==> config.mk <==
export PLATFORM = asap7
export DESIGN_NAME = mux_rr_arbiter
export DESIGN_NICKNAME = d
export VERILOG_FILES = /design/src/rtl/mux_arb_pkg.sv /design/src/rtl/mux_rr_arbiter_rr_pick.sv /design/src/rtl/mux_rr_arbiter.sv
export SDC_FILE = /design/constraint.sdc
export NUM_CORES = 1
export LEC_CHECK = 0
export BUFFER_PORTS_ARGS = -buffer_cell BUFx2_ASAP7_75t_R
export CORE_MARGIN = 1
export CORE_UTILIZATION = 40
export CORNER = TC
export DETAILED_ROUTE_END_ITERATION = 10
export PLACE_DENSITY = 0.73
export SETUP_SLACK_MARGIN = 2.0
export SLEW_MARGIN = 20
export SYNTH_ARGS = -nofsm -noshare
export SYNTH_HDL_FRONTEND = slang
export SYNTH_SLANG_ARGS = --single-unit
==> constraint.sdc <==
# times in ps, capacitances in fF
create_clock -name clk -period 840 [get_ports clk]
set_input_delay 126 -clock clk [delete_from_list [all_inputs] [get_ports clk]]
set_output_delay 126 -clock clk [all_outputs]
set_load 2 [all_outputs]
==> src/rtl/mux_arb_pkg.sv <==
// mux_arb_pkg: FSM state encoding and select-width helper for mux_rr_arbiter.
package mux_arb_pkg;

    typedef enum logic {
        ST_IDLE = 1'b0,
        ST_HOLD = 1'b1
    } state_e;

    function automatic int clog2(input int n);
        int r;
        r = 0;
        while ((1 << r) < n) r = r + 1;
        return r;
    endfunction

endpackage

==> src/rtl/mux_rr_arbiter_rr_pick.sv <==
// rr_pick: first set request bit strictly after last, searching upward with wrap-around.
module rr_pick #(
    parameter int NREQ = 4,
    parameter int SW   = 2
) (
    input  logic [NREQ-1:0] req,
    input  logic [SW-1:0]   last,
    output logic            any,
    output logic [SW-1:0]   idx,
    output logic [NREQ-1:0] onehot
);

    // Walk from the farthest candidate down so the nearest one after last wins.
    always_comb begin
        any    = |req;
        idx    = '0;
        onehot = '0;
        for (int k = NREQ; k >= 1; k--) begin
            if (req[(int'(last) + k) % NREQ]) begin
                idx    = SW'((int'(last) + k) % NREQ);
                onehot = NREQ'(1) << ((int'(last) + k) % NREQ);
            end
        end
    end

endmodule

==> src/rtl/mux_rr_arbiter.sv <==
// mux_rr_arbiter: round-robin NREQ:1 mux sequencer with a registered valid/ready output.
// Define MUX_ARB_LOCK_EN to let a requester keep the grant across transfers via req_lock.
module mux_rr_arbiter
    import mux_arb_pkg::*;
#(
    parameter  int NREQ = 4,
    parameter  int DW   = 8,
    localparam int SW   = clog2(NREQ)
) (
    input  logic               clk,
    input  logic               rst,
    input  logic [NREQ-1:0]    req_valid,
    input  logic [NREQ*DW-1:0] req_data,
    input  logic [NREQ-1:0]    req_lock,
    output logic [NREQ-1:0]    req_ready,
    output logic               out_valid,
    output logic [DW-1:0]      out_data,
    input  logic               out_ready,
    output logic [SW-1:0]      sel,
    output logic               busy
);

    state_e          state_q, state_d;
    logic [DW-1:0]   out_data_q, out_data_d;
    logic [SW-1:0]   sel_q, sel_d, last_q, last_d;
    logic            pick_any, accept, done;
    logic [SW-1:0]   pick_idx, grant_idx;
    logic [NREQ-1:0] pick_oh, grant_oh;

    rr_pick #(.NREQ(NREQ), .SW(SW)) u_pick (
        .req    (req_valid),
        .last   (last_q),
        .any    (pick_any),
        .idx    (pick_idx),
        .onehot (pick_oh)
    );

`ifdef MUX_ARB_LOCK_EN
    logic lock_q, lock_d, use_lock;
    // A held lock only overrides round-robin while its owner still has data.
    assign use_lock  = lock_q && req_valid[sel_q];
    assign grant_idx = use_lock ? sel_q : pick_idx;
    assign grant_oh  = use_lock ? NREQ'(1) << sel_q : pick_oh;
    assign lock_d    = (state_q == ST_IDLE) ? (pick_any && req_lock[grant_idx]) : lock_q;

    always_ff @(posedge clk or posedge rst)
        if (rst) lock_q <= 1'b0;
        else     lock_q <= lock_d;
`else
    logic unused_lock;
    assign unused_lock = ^req_lock;
    assign grant_idx   = pick_idx;
    assign grant_oh    = pick_oh;
`endif

    assign accept     = (state_q == ST_IDLE) && pick_any;
    assign done       = (state_q == ST_HOLD) && out_ready;
    assign state_d    = accept ? ST_HOLD : done ? ST_IDLE : state_q;
    assign sel_d      = accept ? grant_idx : sel_q;
    assign out_data_d = accept ? req_data[int'(grant_idx)*DW +: DW] : out_data_q;
    assign last_d     = done ? sel_q : last_q;

    always_ff @(posedge clk or posedge rst)
        if (rst) begin
            state_q    <= ST_IDLE;
            out_data_q <= '0;
            sel_q      <= '0;
            last_q     <= SW'(NREQ - 1);
        end else begin
            state_q    <= state_d;
            out_data_q <= out_data_d;
            sel_q      <= sel_d;
            last_q     <= last_d;
        end

    assign req_ready = (state_q == ST_IDLE) ? grant_oh : '0;
    assign out_valid = (state_q == ST_HOLD);
    assign busy      = (state_q == ST_HOLD);
    assign out_data  = out_data_q;
    assign sel       = sel_q;

endmodule

==> flow_results.org, run 1 <==
** Timing
- The count of final hold-check violations was 0.
- Across all setup checks in the final design, the least slack found is 439 ps.
- RSZ-0062 raised after global routing :: false
- FMAX :: between 2000 and 2500 MHz
- In the finished design, the share of the clock period the worst path needs comes to a little under half.
- The clock arrives with 2.68 ps of skew.
- Max-slew headroom at the worst pin :: 51.8%
- At the pin with the least slew margin, the transition time is 154 ps.
- The number of pins exceeding their max-slew limit in the final report came to 0.
- Counting I/O delays and the setup requirement, the final critical path takes roughly 400 ps.
- Setup violations remaining at the end of the flow were counted as 0.
- Summed over all failing endpoints, the final setup total negative slack is 0 ps.

** Min path
- Path type of the worst min-delay path :: flip-flop to flip-flop
- The worst hold path begins at out_data[0].
- Number of cells traversed by the worst hold path :: 2
- Hold Path End :: out_data[0]

** Synthesis
- Gate count of the mapped netlist :: about 140
- The mapped netlist covers between 15 and 20 sq um.
- Counting distinct cell types in the post-synthesis netlist gives 29.
- Syn_area_per_cell :: between 0.1 and 0.15 sq um
- Sequential-to-total area share from yosys stat :: between 20% and 30%
- Synthesis Warnings :: 1
- Total of flip-flops plus latches after synthesis :: 13

** Global route
- Residual overflow from global routing :: 0
- First-pass GRT wire length :: around 630 um
- The number of global-route vias before repair came to between 1,000 and 1,500.
- Pin count of the biggest net entering global routing :: 18
- Global-route usage over all layers :: ~6.4%

** Placement
- Worst slack at placement :: 428 ps
- Final Wtd Congestion :: 0.481
- HPWL reported at the end of detailed placement :: ~320 um
- After detailed placement, the design holds a cell count of around 250.
- The count of buffers added on input and output ports is 54.

** Floorplanning
- Number of standard-cell rows in the floorplan :: 24
- After floorplanning, the core was sized to cover approximately 42 sq um.
- In this run the count of I/O pins placed on the die edge is 59.
- Floorplan die height :: about 8.6 um
- Floorplan die width :: about 8.6 um
- For this configuration, the core starts out at a cell density of between 40% and 50%.
- The die covers 73.6 sq um.

** Run status
- Outcome :: finished clean

** Power
- Leakage power summed over all cells :: approximately 15 nW
- PD cells :: around 4200 mW/mm^2
- Peak VDD IR :: 0.000720 V
- Summing internal, switching and leakage power gives roughly 93 uW.

** Worst setup path
- The slowest stage of the critical path is the OA21x2 cell.
- Family with the most delay on the worst path :: simple AND/OR/NAND/NOR gates
- Data arrives at the worst endpoint at about 280 ps.
- For the worst flop-to-flop path, the logic depth is 6.
- Required arrival time at the worst endpoint :: 714 ps
- The worst register-to-register path ends at out_data[5].
- The worst setup path is captured at an output pin.
- Cell occurring most often along the worst timing path :: BUFx2
- Count of buffering cells on the critical path with inverters included :: 2
- Cell-by-cell listing of the critical path :: BUFx2 -> NOR2x1 -> OA21x2 -> AO21x1 -> AND3x1 -> BUFx2
- In this run the critical register-to-register path is launched from last_q[1].
- STA classifies the critical path startpoint as a primary input.
- Across all register-to-register paths, the minimum setup slack is between 400 and 500 ps.
- Peak fanout along the critical path :: 8
- The critical path is of the primary input to output pin type.
- In this design, the stage delay of the slowest critical-path cell is ~30 ps.

** Routing
- Routed wire length on M3 :: between 150 and 200 um
- The routed layout has approximately 1,500 vias.
- Iteration-0 DRC Markers :: between 40 and 50
- In the final routing, the length of wire on M2 measures 133 um.
- Dividing the detail-routed wire length by the instance count gives between 1.5 and 2 um.
- Routed Antenna Nets :: 0
- Wire segments on M4 add up to 31 um in the final route.
- Iteration count of the initial detailed-routing pass :: 2
- DR DRC count :: 0
- Wires add up to between 300 and 400 um.
- Using the TritonRoute via totals, the vias-per-cell ratio works out to 6.03.

** Layout
- The repair_antennas step left the layout with diodes totalling 0.
- Fillcell total :: between 200 and 300
- Layout area overhead :: 27.4%
- In the final layout, flip-flops and latches occupy between 4 and 5 sq um.
- Number of nets in the layout :: approximately 250
- Summing all multi-input logic gate instances after layout gives roughly 10 sq um.
- The count of cells in the finished layout, fillers not included, comes to ~250.
- Share of layout cells above drive strength 1 :: 51.2%

** Clocking
- The number of hold buffers added after CTS was 0.
- No sink is reached through more buffers than the 2 on the longest clock path.
- Number of levels in the clock H-tree :: 1
- TritonCTS buffer count :: 3
- The number of gates resized after CTS was 0.
- Clock tree from TritonCTS :: built
- Root buffer cell :: BUFx2
- After clock tree synthesis, the setup repair step added 0 buffers.
- Clk pin slew, worst setup/hold paths :: between 20 and 25 ps
- Clock latency reported for the late side of the worst-skew pair :: approximately 40 ps
- For this design, the sink count on the clock tree is 13.

** Job
- The tool flagged a number of max-cap violations equal to 0.
[cells by family (layout without fill, tap and decap cells)]
group                  after synthesis  in the layout  share of synthesized area (%)
AND/OR/NAND/NOR                     48             48                           26.7
AO/OA/AOI/OAI                       52             52                           32.1
other                                1             13                          0.253
buffers and inverters               27             75                           12.5
flip-flops                          13             13                           28.5
[where the power goes]
part           leakage [nW]  switching, mW  total (mW)  internal, mW
Clock                 0.273        0.00547      0.0103       0.00483
Sequential             2.42        0.00477      0.0305        0.0257
Combinational          12.7         0.0246      0.0522        0.0276
[registers in the layout (all words and copies together) (netlist names)]
signal and cells:
out_data 8, last_q 2, sel 2, busy 1
[cell usage in the layout, fill, tap and decap left out, drive strengths merged]
master	n
OAI21	3
AOI221	1
AO21	24
AOI21	2
AO221	1
NOR2	5
DFFASRHQN	13
OR3	1
TIEHI	13
OA211	10
INV	17
NAND2	6
AOI211	2
AND3	3
OR4	7
BUF	58
AO22	2
OA21	7
AND4	2
AND2	24
[stage by stage]
stage          hold slack (ps)  util [%]  instance area [sq um]
6_report                  72.7      52.1                   22.1
5_1_grt                   76.3      52.1                   22.1
4_1_cts                   73.0      52.1                   22.1
3_5_place_dp              73.8      51.4                   21.8
3_3_place_gp              74.0      51.4                   21.8
2_1_floorplan             69.8         -                   17.8
[layout make-up]
type                       count  share of cell area [%]
tap                           48                    6.35
sequential                    13                    22.3
clock buffer                   4                    1.32
inverter                      17                    3.44
timing repair buffer          54                    17.8
tie                           13                    2.58
multi-input combinational    100                    46.1
[synth_stat cells, drive strengths merged]
cell type / instances / area share, %
AO221: 1 / 0.84
OAI21: 3 / 2.0
AOI221: 1 / 1.2
AND2: 24 / 13
AOI211: 2 / 2.0
AND3: 3 / 1.5
OA21: 7 / 4.1
TIEHI: 1 / 0.25
OR3: 1 / 0.51
BUF: 10 / 8.2
AO21: 24 / 12
DFFASRHQN: 13 / 28
OR4: 7 / 4.1
AND4: 2 / 1.2
AO22: 2 / 1.6
OA211: 10 / 6.7
INV: 17 / 4.4
AOI21: 2 / 1.3
NOR2: 5 / 2.5
NAND2: 6 / 3.4
[worst register-to-register path, stage by stage (launching register included)]
cell and delay (ps):
DFFASRHQNx1 102, INVx2 37, AO21x2 32, AOI221x1 73, AND2x2 51, OR4x1 39
OA211x2 37
[worst max path at each step]
stage,endpoint,startpoint,cells after the start,slack (ps)
6_report,req_ready[1],req_valid[3],6,439
5_1_grt,req_ready[1],req_valid[3],6,434
4_1_cts,req_ready[3],req_valid[1],6,439
3_5_place_dp,out_data[7],req_valid[1],7,428
3_3_place_gp,out_data[4],req_valid[1],7,427
2_1_floorplan,req_ready[1],req_valid[3],5,470
[routing by layer]
metal / global-route usage, % / vias up / share of wire [%]
M4: 1.37 / 43 / 8.2
M2: 14.0 / 759 / 35
M7: 0 / - / 0
M3: 11.4 / 107 / 45
M6: 0 / 0 / 0
M5: 4.71 / 0 / 11
M1: - / 593 / -
No activity file was read; power rests on OpenSTA's default activity.
==> run 2: changes to the inputs <==
==> constraint.sdc (replaced) <==
# times in ps, capacitances in fF
create_clock -name clk -period 420 [get_ports clk]
set_input_delay 63 -clock clk [delete_from_list [all_inputs] [get_ports clk]]
set_output_delay 63 -clock clk [all_outputs]
set_load 2 [all_outputs]
==> run 2 against run 1 <==
- largest power group unchanged
- sequential share of layout area down 0.18 points
- cell area up 0.79%
- combinational power up 100%
- wire length up 1.6%
- core utilization up 0.41 points
- die area unchanged
- worst hold slack worse by 31 ps
- total power up 100%
- first-iteration DRC count down 52%
- global-route usage up 0.096 points
- clock skew down 0.45 ps
==> flow_results.org, run 2 (synthesized netlist as in run 1, its figures left out) <==
** Floorplanning
- Core Area :: 42.3 sq um (unchanged)
- The area of the die is 73.6 sq um (unchanged).
- Initial standard-cell utilization of the core :: 40.9% (unchanged)
- The die height is 8.58 um (unchanged).
- I/O pins :: 59 (unchanged)
- Floorplan die width :: 8.58 um (unchanged)
- Number of standard-cell rows in the floorplan :: 24 (unchanged)

** Worst setup path
- The type of origin of the critical path is a flip-flop (was primary input).
- The capturing point of the worst reg2reg path was out_data[4] (was out_data[5]).
- Type of destination of the critical path :: flip-flop (was output pin)
- Endpoint arrival time on the critical path :: 403 ps (was 275 ps)
- The maximum fanout count along the critical path was 17 (was 8).
- R2R Path Start :: last_q[1] (unchanged)
- Required arrival time at the worst endpoint :: 456 ps (was 714 ps)
- The logic depth of the worst register-to-register path came to 6 (unchanged).
- Worst setup path category :: flip-flop to flip-flop (was primary input to output pin)
- The register-to-register path setup slack came to 53 ps (was 465 ps).

** Clocking
- The TritonCTS clock tree was built (unchanged).
- Root buffer cell :: BUFx2 (unchanged)
- The number of buffers inserted by hold repair at cts came to 0 (unchanged).
- The number of buffers created by CTS is 3 (unchanged).
- The clock latency reported for the late side of the worst-skew pair came to 41 ps (was 40 ps).
- Cells resized by post-CTS repair :: 0 (unchanged)
- Clk pin slew, worst setup/hold paths :: 23 ps (was 22 ps)
- Post-CTS Setup Inserts :: 0 (unchanged)
- Number of sinks on the clock net :: 13 (unchanged)
- Clock Path Buffers :: 2 (unchanged)
- The number of levels in the clock H-tree was 1 (unchanged).

** Layout
- The final-stage net count is 247 (was 245).
- The number of fill cells came to 275 (was 281).
- Sequential cell area in the final layout :: 4.93 sq um (unchanged)
- The total area of multi-input combinational cells came to 10.2 sq um (unchanged).
- The final antenna diode count was 0 (unchanged).
- Layout area overhead :: 28.4% (was 27.4%)
- Commonest cells after routing, fill and taps aside :: 58 x BUFx2, 23 x AO21x1, 20 x AND2x2 (unchanged)
- The number of flip-flops in the largest register is 8 (unchanged).
- The total non-filler cell area in the finished layout came to 22.2 sq um (was 22.1 sq um).
- Share of layout cells above drive strength 1 :: 51.7% (was 51.2%)
- The leading cell type in the layout, fill and taps excluded is BUFx2 (unchanged).

** Placement
- Port Buffers :: 54 (unchanged)
- HPWL reported at the end of detailed placement :: 325 um (was 317 um)
- Final Wtd Congestion :: 0.482 (was 0.481)
- The area after detailed placement came to 21.9 sq um (was 21.8 sq um).

** Timing
- RSZ-0062 raised after global routing: false (unchanged).
- The final total negative setup slack is 0 ps (unchanged).
- Subtracting the final worst setup slack from the clock period gives 367 ps.
- The pin slew with the least headroom to its limit was 119 ps (was 154 ps).
- The final setup violation count was 0 (unchanged).
- Portion of the clock cycle consumed by the worst path in the final layout :: just under 90%
- The number of pins exceeding their max-slew limit in the final report is 0 (unchanged).
- Worst clock skew on the final layout :: 2.23 ps (was 2.68 ps)
- The worst slew margin relative to its limit is 62.9% (was 51.8%).
- FMAX :: ~2700 MHz
- Final hold violations :: 0 (unchanged)

** Routing
- The total DRC errors in the routed layout came to 0 (unchanged).
- The M2 layer wirelength in the final routing came to 136 um (was 133 um).
- The count of nets left with antenna violations after detail routing came to 0 (unchanged).
- The final wirelength is 384 um (was 378 um).
- Via-to-Cell Ratio :: 6.05 (was 6.03)
- Iteration count of the initial detailed-routing pass :: 3 (was 2)
- The routed length on M4 was 31 um (unchanged).
- Routed wire length on M3 :: 172 um (was 171 um)
- The initial DRC count is 22 (was 46).
- Mean routed wirelength per cell :: 1.53 um (was 1.52 um)
- Via total after detailed routing :: 1,519 (was 1,502)

** Global route
- The total global routing overflow was 0 (unchanged).
- Global-route usage over all layers :: 6.50% (was 6.40%)
- Pin count of the biggest net entering global routing :: 18 (unchanged)
- First-pass GRT wire length :: 628 um (was 629 um)
- The number of global-route vias before repair is 1,449 (was 1,411).

** Min path
- Path type of the worst min-delay path :: primary input to asynchronous set/reset pin (was flip-flop to flip-flop)

** Power
- The static power due to leakage is 15.6 nW (was 15.4 nW).
- The worst ir drop on vdd was 0.00131 V (was 0.000720 V).
- The total power was 188 uW (was 93.0 uW).
- PD cells :: 8440 mW/mm^2 (was 4220 mW/mm^2)

** Job
- Count of maximum capacitance violations :: 0 (unchanged)

** Run status
- Outcome :: finished clean (unchanged)
[run 2: how the worst max path moves through the flow]
| stage | slack [ps] | start | end | depth (start not counted) |
|---|---|---|---|---|
| after floorplan | 129 | last_q[1] | out_data[1] | 8 |
| after global placement | 61 | last_q[1] | out_data[1] | 6 |
| after global routing | 44 | last_q[1] | out_data[1] | 6 |
| after detailed placement | 61 | last_q[1] | out_data[1] | 6 |
| after CTS | 55 | last_q[1] | out_data[1] | 6 |
| final | 53 | last_q[1] | out_data[4] | 6 |
[run 2: report_power, final]
| part | internal [mW] | total [mW] | switching, mW |
|---|---|---|---|
| logic | 0.0562 | 0.107 | 0.0504 |
| registers | 0.0515 | 0.0601 | 0.00866 |
| clock network | 0.00966 | 0.0210 | 0.0114 |
| total | 0.117 | 0.188 | 0.0704 |
[run 2: cell type report]
type / count / share of cell area (%)
Clock buffer: 4 / 1.31
Inverter: 17 / 3.41
Multi-Input combinational cell: 100 / 45.8
Sequential cell: 13 / 22.2
Tap cell: 48 / 6.30
Tie cell: 13 / 2.56
Timing Repair Buffer: 56 / 18.5
[run 2: routing by layer]
layer / GRT usage [%] / up-vias / part of all wire, %
M1: - / 597 / -
M2: 13.7 / 767 / 35
M3: 11.7 / 103 / 45
M4: 1.37 / 52 / 8.1
M5: 5.34 / 0 / 11
M6: 0 / 0 / 0
M7: 0 / - / 0
[run 2: metrics by stage]
step / hold WS [ps] / setup slack (ps) / utilization (%) / std cells
after global placement: 74.3 / 61.0 / 51.8 / 247
after detailed placement: 74.7 / 61.3 / 51.8 / 247
final: 41.8 / 52.9 / 52.5 / 251
after CTS: 43.5 / 55.3 / 52.5 / 251
after global routing: 43.0 / 43.9 / 52.5 / 251
after floorplan: 69.8 / 129 / - / 153
[run 2: critical path, cell delays in order (launching register included)]
cell         delay, ps
DFFASRHQNx1        101
AND2x4              41
AO21x2              30
AO221x1             70
AND2x2              40
OR4x1               39
OA211x2             37
==> run 3: changes to the inputs <==
--- a/config.mk
+++ b/config.mk
@@ -11,6 +11,7 @@
 export CORNER = TC
 export DETAILED_ROUTE_END_ITERATION = 10
 export PLACE_DENSITY = 0.73
+export REMOVE_ABC_BUFFERS = 1
 export SETUP_SLACK_MARGIN = 2.0
 export SLEW_MARGIN = 20
 export SYNTH_ARGS = -nofsm -noshare
==> run 3 against run 2 <==
- worst hold slack gained 0.74 ps
- wire length fell by 0.26%
- combinational power about the same
- sequential share of layout area rose by 0.088 points
- critical path depth unchanged
- sequential power up 0.8%
- first-iteration DRC count down 9.1%
==> flow_results.org, run 3 (synthesized netlist as in run 1, its figures left out) <==
** Timing
- The final critical-path setup slack is 56.9 ps (was 52.9 ps).
- Setup-violating endpoint count in the final report :: 0 (unchanged)
- Max-slew violation count :: 0 (unchanged)
- The final worst-path cycle share was 86.5% (was 87.4%).
- The final total negative setup slack came to 0 ps (unchanged).
- The worst slew margin relative to its limit was 61.8% (was 62.9%).
- Final hold violations :: 0 (unchanged)
- RSZ-0062 raised after global routing :: false (unchanged)
- The pin slew with the least headroom to its limit was 122 ps (was 119 ps).
- The achievable clock frequency came to 2750 MHz (was 2720 MHz).
- Post-route worst hold slack :: 42.5 ps (was 41.8 ps)
- The clock skew was 2.46 ps (was 2.23 ps).
- Minimum clock period after layout :: 363 ps (was 367 ps)

** Floorplanning
- The die width is 8.58 um (unchanged).
- The die height is 8.58 um (unchanged).
- I/O pins :: 59 (unchanged)
- The core footprint came to 42.3 sq um (unchanged).
- The area of the die is 73.6 sq um (unchanged).
- Number of standard-cell rows in the floorplan :: 24 (unchanged)
- The effective utilization at floorplan came to 40.9% (unchanged).

** Layout
- Fillcell total :: 275 (unchanged)
- Commonest cells after routing, fill and taps aside :: 58 x BUFx2, 23 x AO21x1, 20 x AND2x2 (unchanged)
- The synthesis-to-finish area growth is 27.9% (was 28.4%).
- The total area of multi-input combinational cells is 10.2 sq um (unchanged).
- Non-filler instance count after layout :: 250 (was 251)
- Sequential cell area in the final layout :: 4.93 sq um (unchanged)
- Share of layout cells above drive strength 1 :: 51.5% (was 51.7%)
- The final antenna diode count was 0 (unchanged).
- Number of nets in the layout :: 246 (was 247)
- The number of flip-flops in the largest register came to 8 (unchanged).
- The leading cell type in the layout, fill and taps excluded is BUFx2 (unchanged).

** Clocking
- The post-CTS setup buffer count was 0 (unchanged).
- Clock latency reported for the late side of the worst-skew pair :: 41 ps (about the same)
- Clock Path Buffers :: 2 (unchanged)
- The post-cts gate resize count came to 0 (unchanged).
- The clock transition at the registers of the reported paths is 23 ps (about the same).
- Clock tree from TritonCTS :: built (unchanged)
- Hold bufs inserted after CTS :: 0 (unchanged)
- Number of sinks on the clock net :: 13 (unchanged)
- Root buffer cell :: BUFx2 (unchanged)
- The number of buffers created by CTS was 3 (unchanged).
- Number of levels in the clock H-tree :: 1 (unchanged)

** Placement
- Number of placed instances, taps included :: 246 (was 247)
- The worst slack after detailed placement was 60.1 ps (was 61.3 ps).
- The placer's final routability congestion estimate was 0.488 (was 0.482).
- The detailed placement HPWL is 305 um (was 325 um).
- The port buffer count is 54 (unchanged).

** Routing
- Routed Antenna Nets :: 0 (unchanged)
- Via total after detailed routing :: 1,507 (was 1,519)
- The final wirelength was 383 um (was 384 um).
- The number of vias per cell was 6.03 (was 6.05).
- Iteration count of the initial detailed-routing pass :: 3 (unchanged)
- The mean routed wirelength per cell came to 1.53 um (about the same).
- Iteration-0 DRC Markers :: 20 (was 22)
- The total DRC errors in the routed layout came to 0 (unchanged).

** Power
- The worst ir drop on vdd is 0.00187 V (was 0.00131 V).
- Leakage power summed over all cells :: 15.5 nW (was 15.6 nW)
- PD cells :: 8470 mW/mm^2 (was 8440 mW/mm^2)

** Worst setup path
- The maximum single-stage delay on the critical path was 101 ps (about the same).
- Peak fanout along the critical path :: 17 (unchanged)
- The buffer and inverter count on the worst path was 0 (unchanged).
- The data arrival time of the critical path came to 399 ps (was 403 ps).
- The worst path required time was 456 ps (about the same).
- The slowest cell on the critical path is DFFASRHQNx1 (unchanged).
- Family with the most delay on the worst path :: compound AO/OA/AOI/OAI gates (unchanged)
- The type of the worst setup path is flip-flop to flip-flop (unchanged).
- The endpoint class of the critical path was a flip-flop (unchanged).
- Cell-by-cell listing of the critical path: AND2x4 -> AO21x2 -> AO221x1 -> AND2x2 -> OR4x1 -> OA211x2 (unchanged).
- The type of origin of the critical path was a flip-flop (unchanged).

** Global route
- The M4 demand-to-capacity share in global routing is 2.80% (was 1.37%).
- The number of global-route vias before repair came to 1,480 (was 1,449).
- Global-route M3 utilization :: 13.5% (was 11.7%)
- The global routing M2 resource utilization was 11.8% (was 13.7%).
- Global-route usage over all layers :: 6.52% (was 6.50%)
- The first-pass GRT wire length came to 625 um (was 628 um).
- The total global routing overflow was 0 (unchanged).
- Pin count of the biggest net entering global routing :: 18 (unchanged)
- Grt peak-use layer :: M3 (was M2)

** Min path
- Path type of the worst min-delay path :: primary input to asynchronous set/reset pin (unchanged)

** Run status
- Outcome: finished clean (unchanged).

** Job
- Count of maximum capacitance violations :: 0 (unchanged)
==> run 3: cell count changes in the layout (fill, tap and decap cells not counted) <==
cell / change
BUFx3: -1
==> run 3: final cells by class <==
cell class	instances	share of cell area (%)
multi-input combinational	100	46.0
sequential	13	22.3
timing repair buffer	55	18.2
tap	48	6.32
inverter	17	3.42
tie	13	2.57
clock buffer	4	1.32
==> run 3: path summary, 6_finish.rpt <==
check                       startpoint          end  slack (ps)  depth (start not counted)
min in group clk           req_data[8]  out_data[0]          46                          3
setup reg to reg             last_q[1]  out_data[4]          57                          6
hold reg to reg                 sel[1]       sel[1]          72                          2
setup / recovery             last_q[1]  out_data[4]          57                          6
hold / removal                     rst  out_data[4]          43                          2
max in group asynchronous          rst    last_q[1]         320                          2
==> run 3: per-stage QoR <==
stage                     util [%]  total power, mW  area [sq um]
after floorplan                  -            0.139          16.4
after global placement        51.6            0.167          21.9
after detailed placement      51.6            0.168          21.9
after CTS                     52.3            0.189          22.1
after global routing          52.3            0.196          22.1
final                         52.3            0.188          22.1
==> run 3: where the power goes <==
part	internal (mW)	switching [mW]
sequential	0.0515	0.00912
clock	0.00966	0.0115
combinational	0.0557	0.0501
==> run 3: layer usage <==
layer  up-vias  routed length [um]
M2         789                 127
M5           0                  33
M4          36                  31
M6           0                   0
M1         595                   -
M7           -                   0
M3          87                 190
==> run 3: worst register-to-register path: stages, from the launching register on <==
cell and delay (ps):
DFFASRHQNx1 101, AND2x4 42, AO21x2 30, AO221x1 72, AND2x2 42, OR4x1 36, OA211x2 36
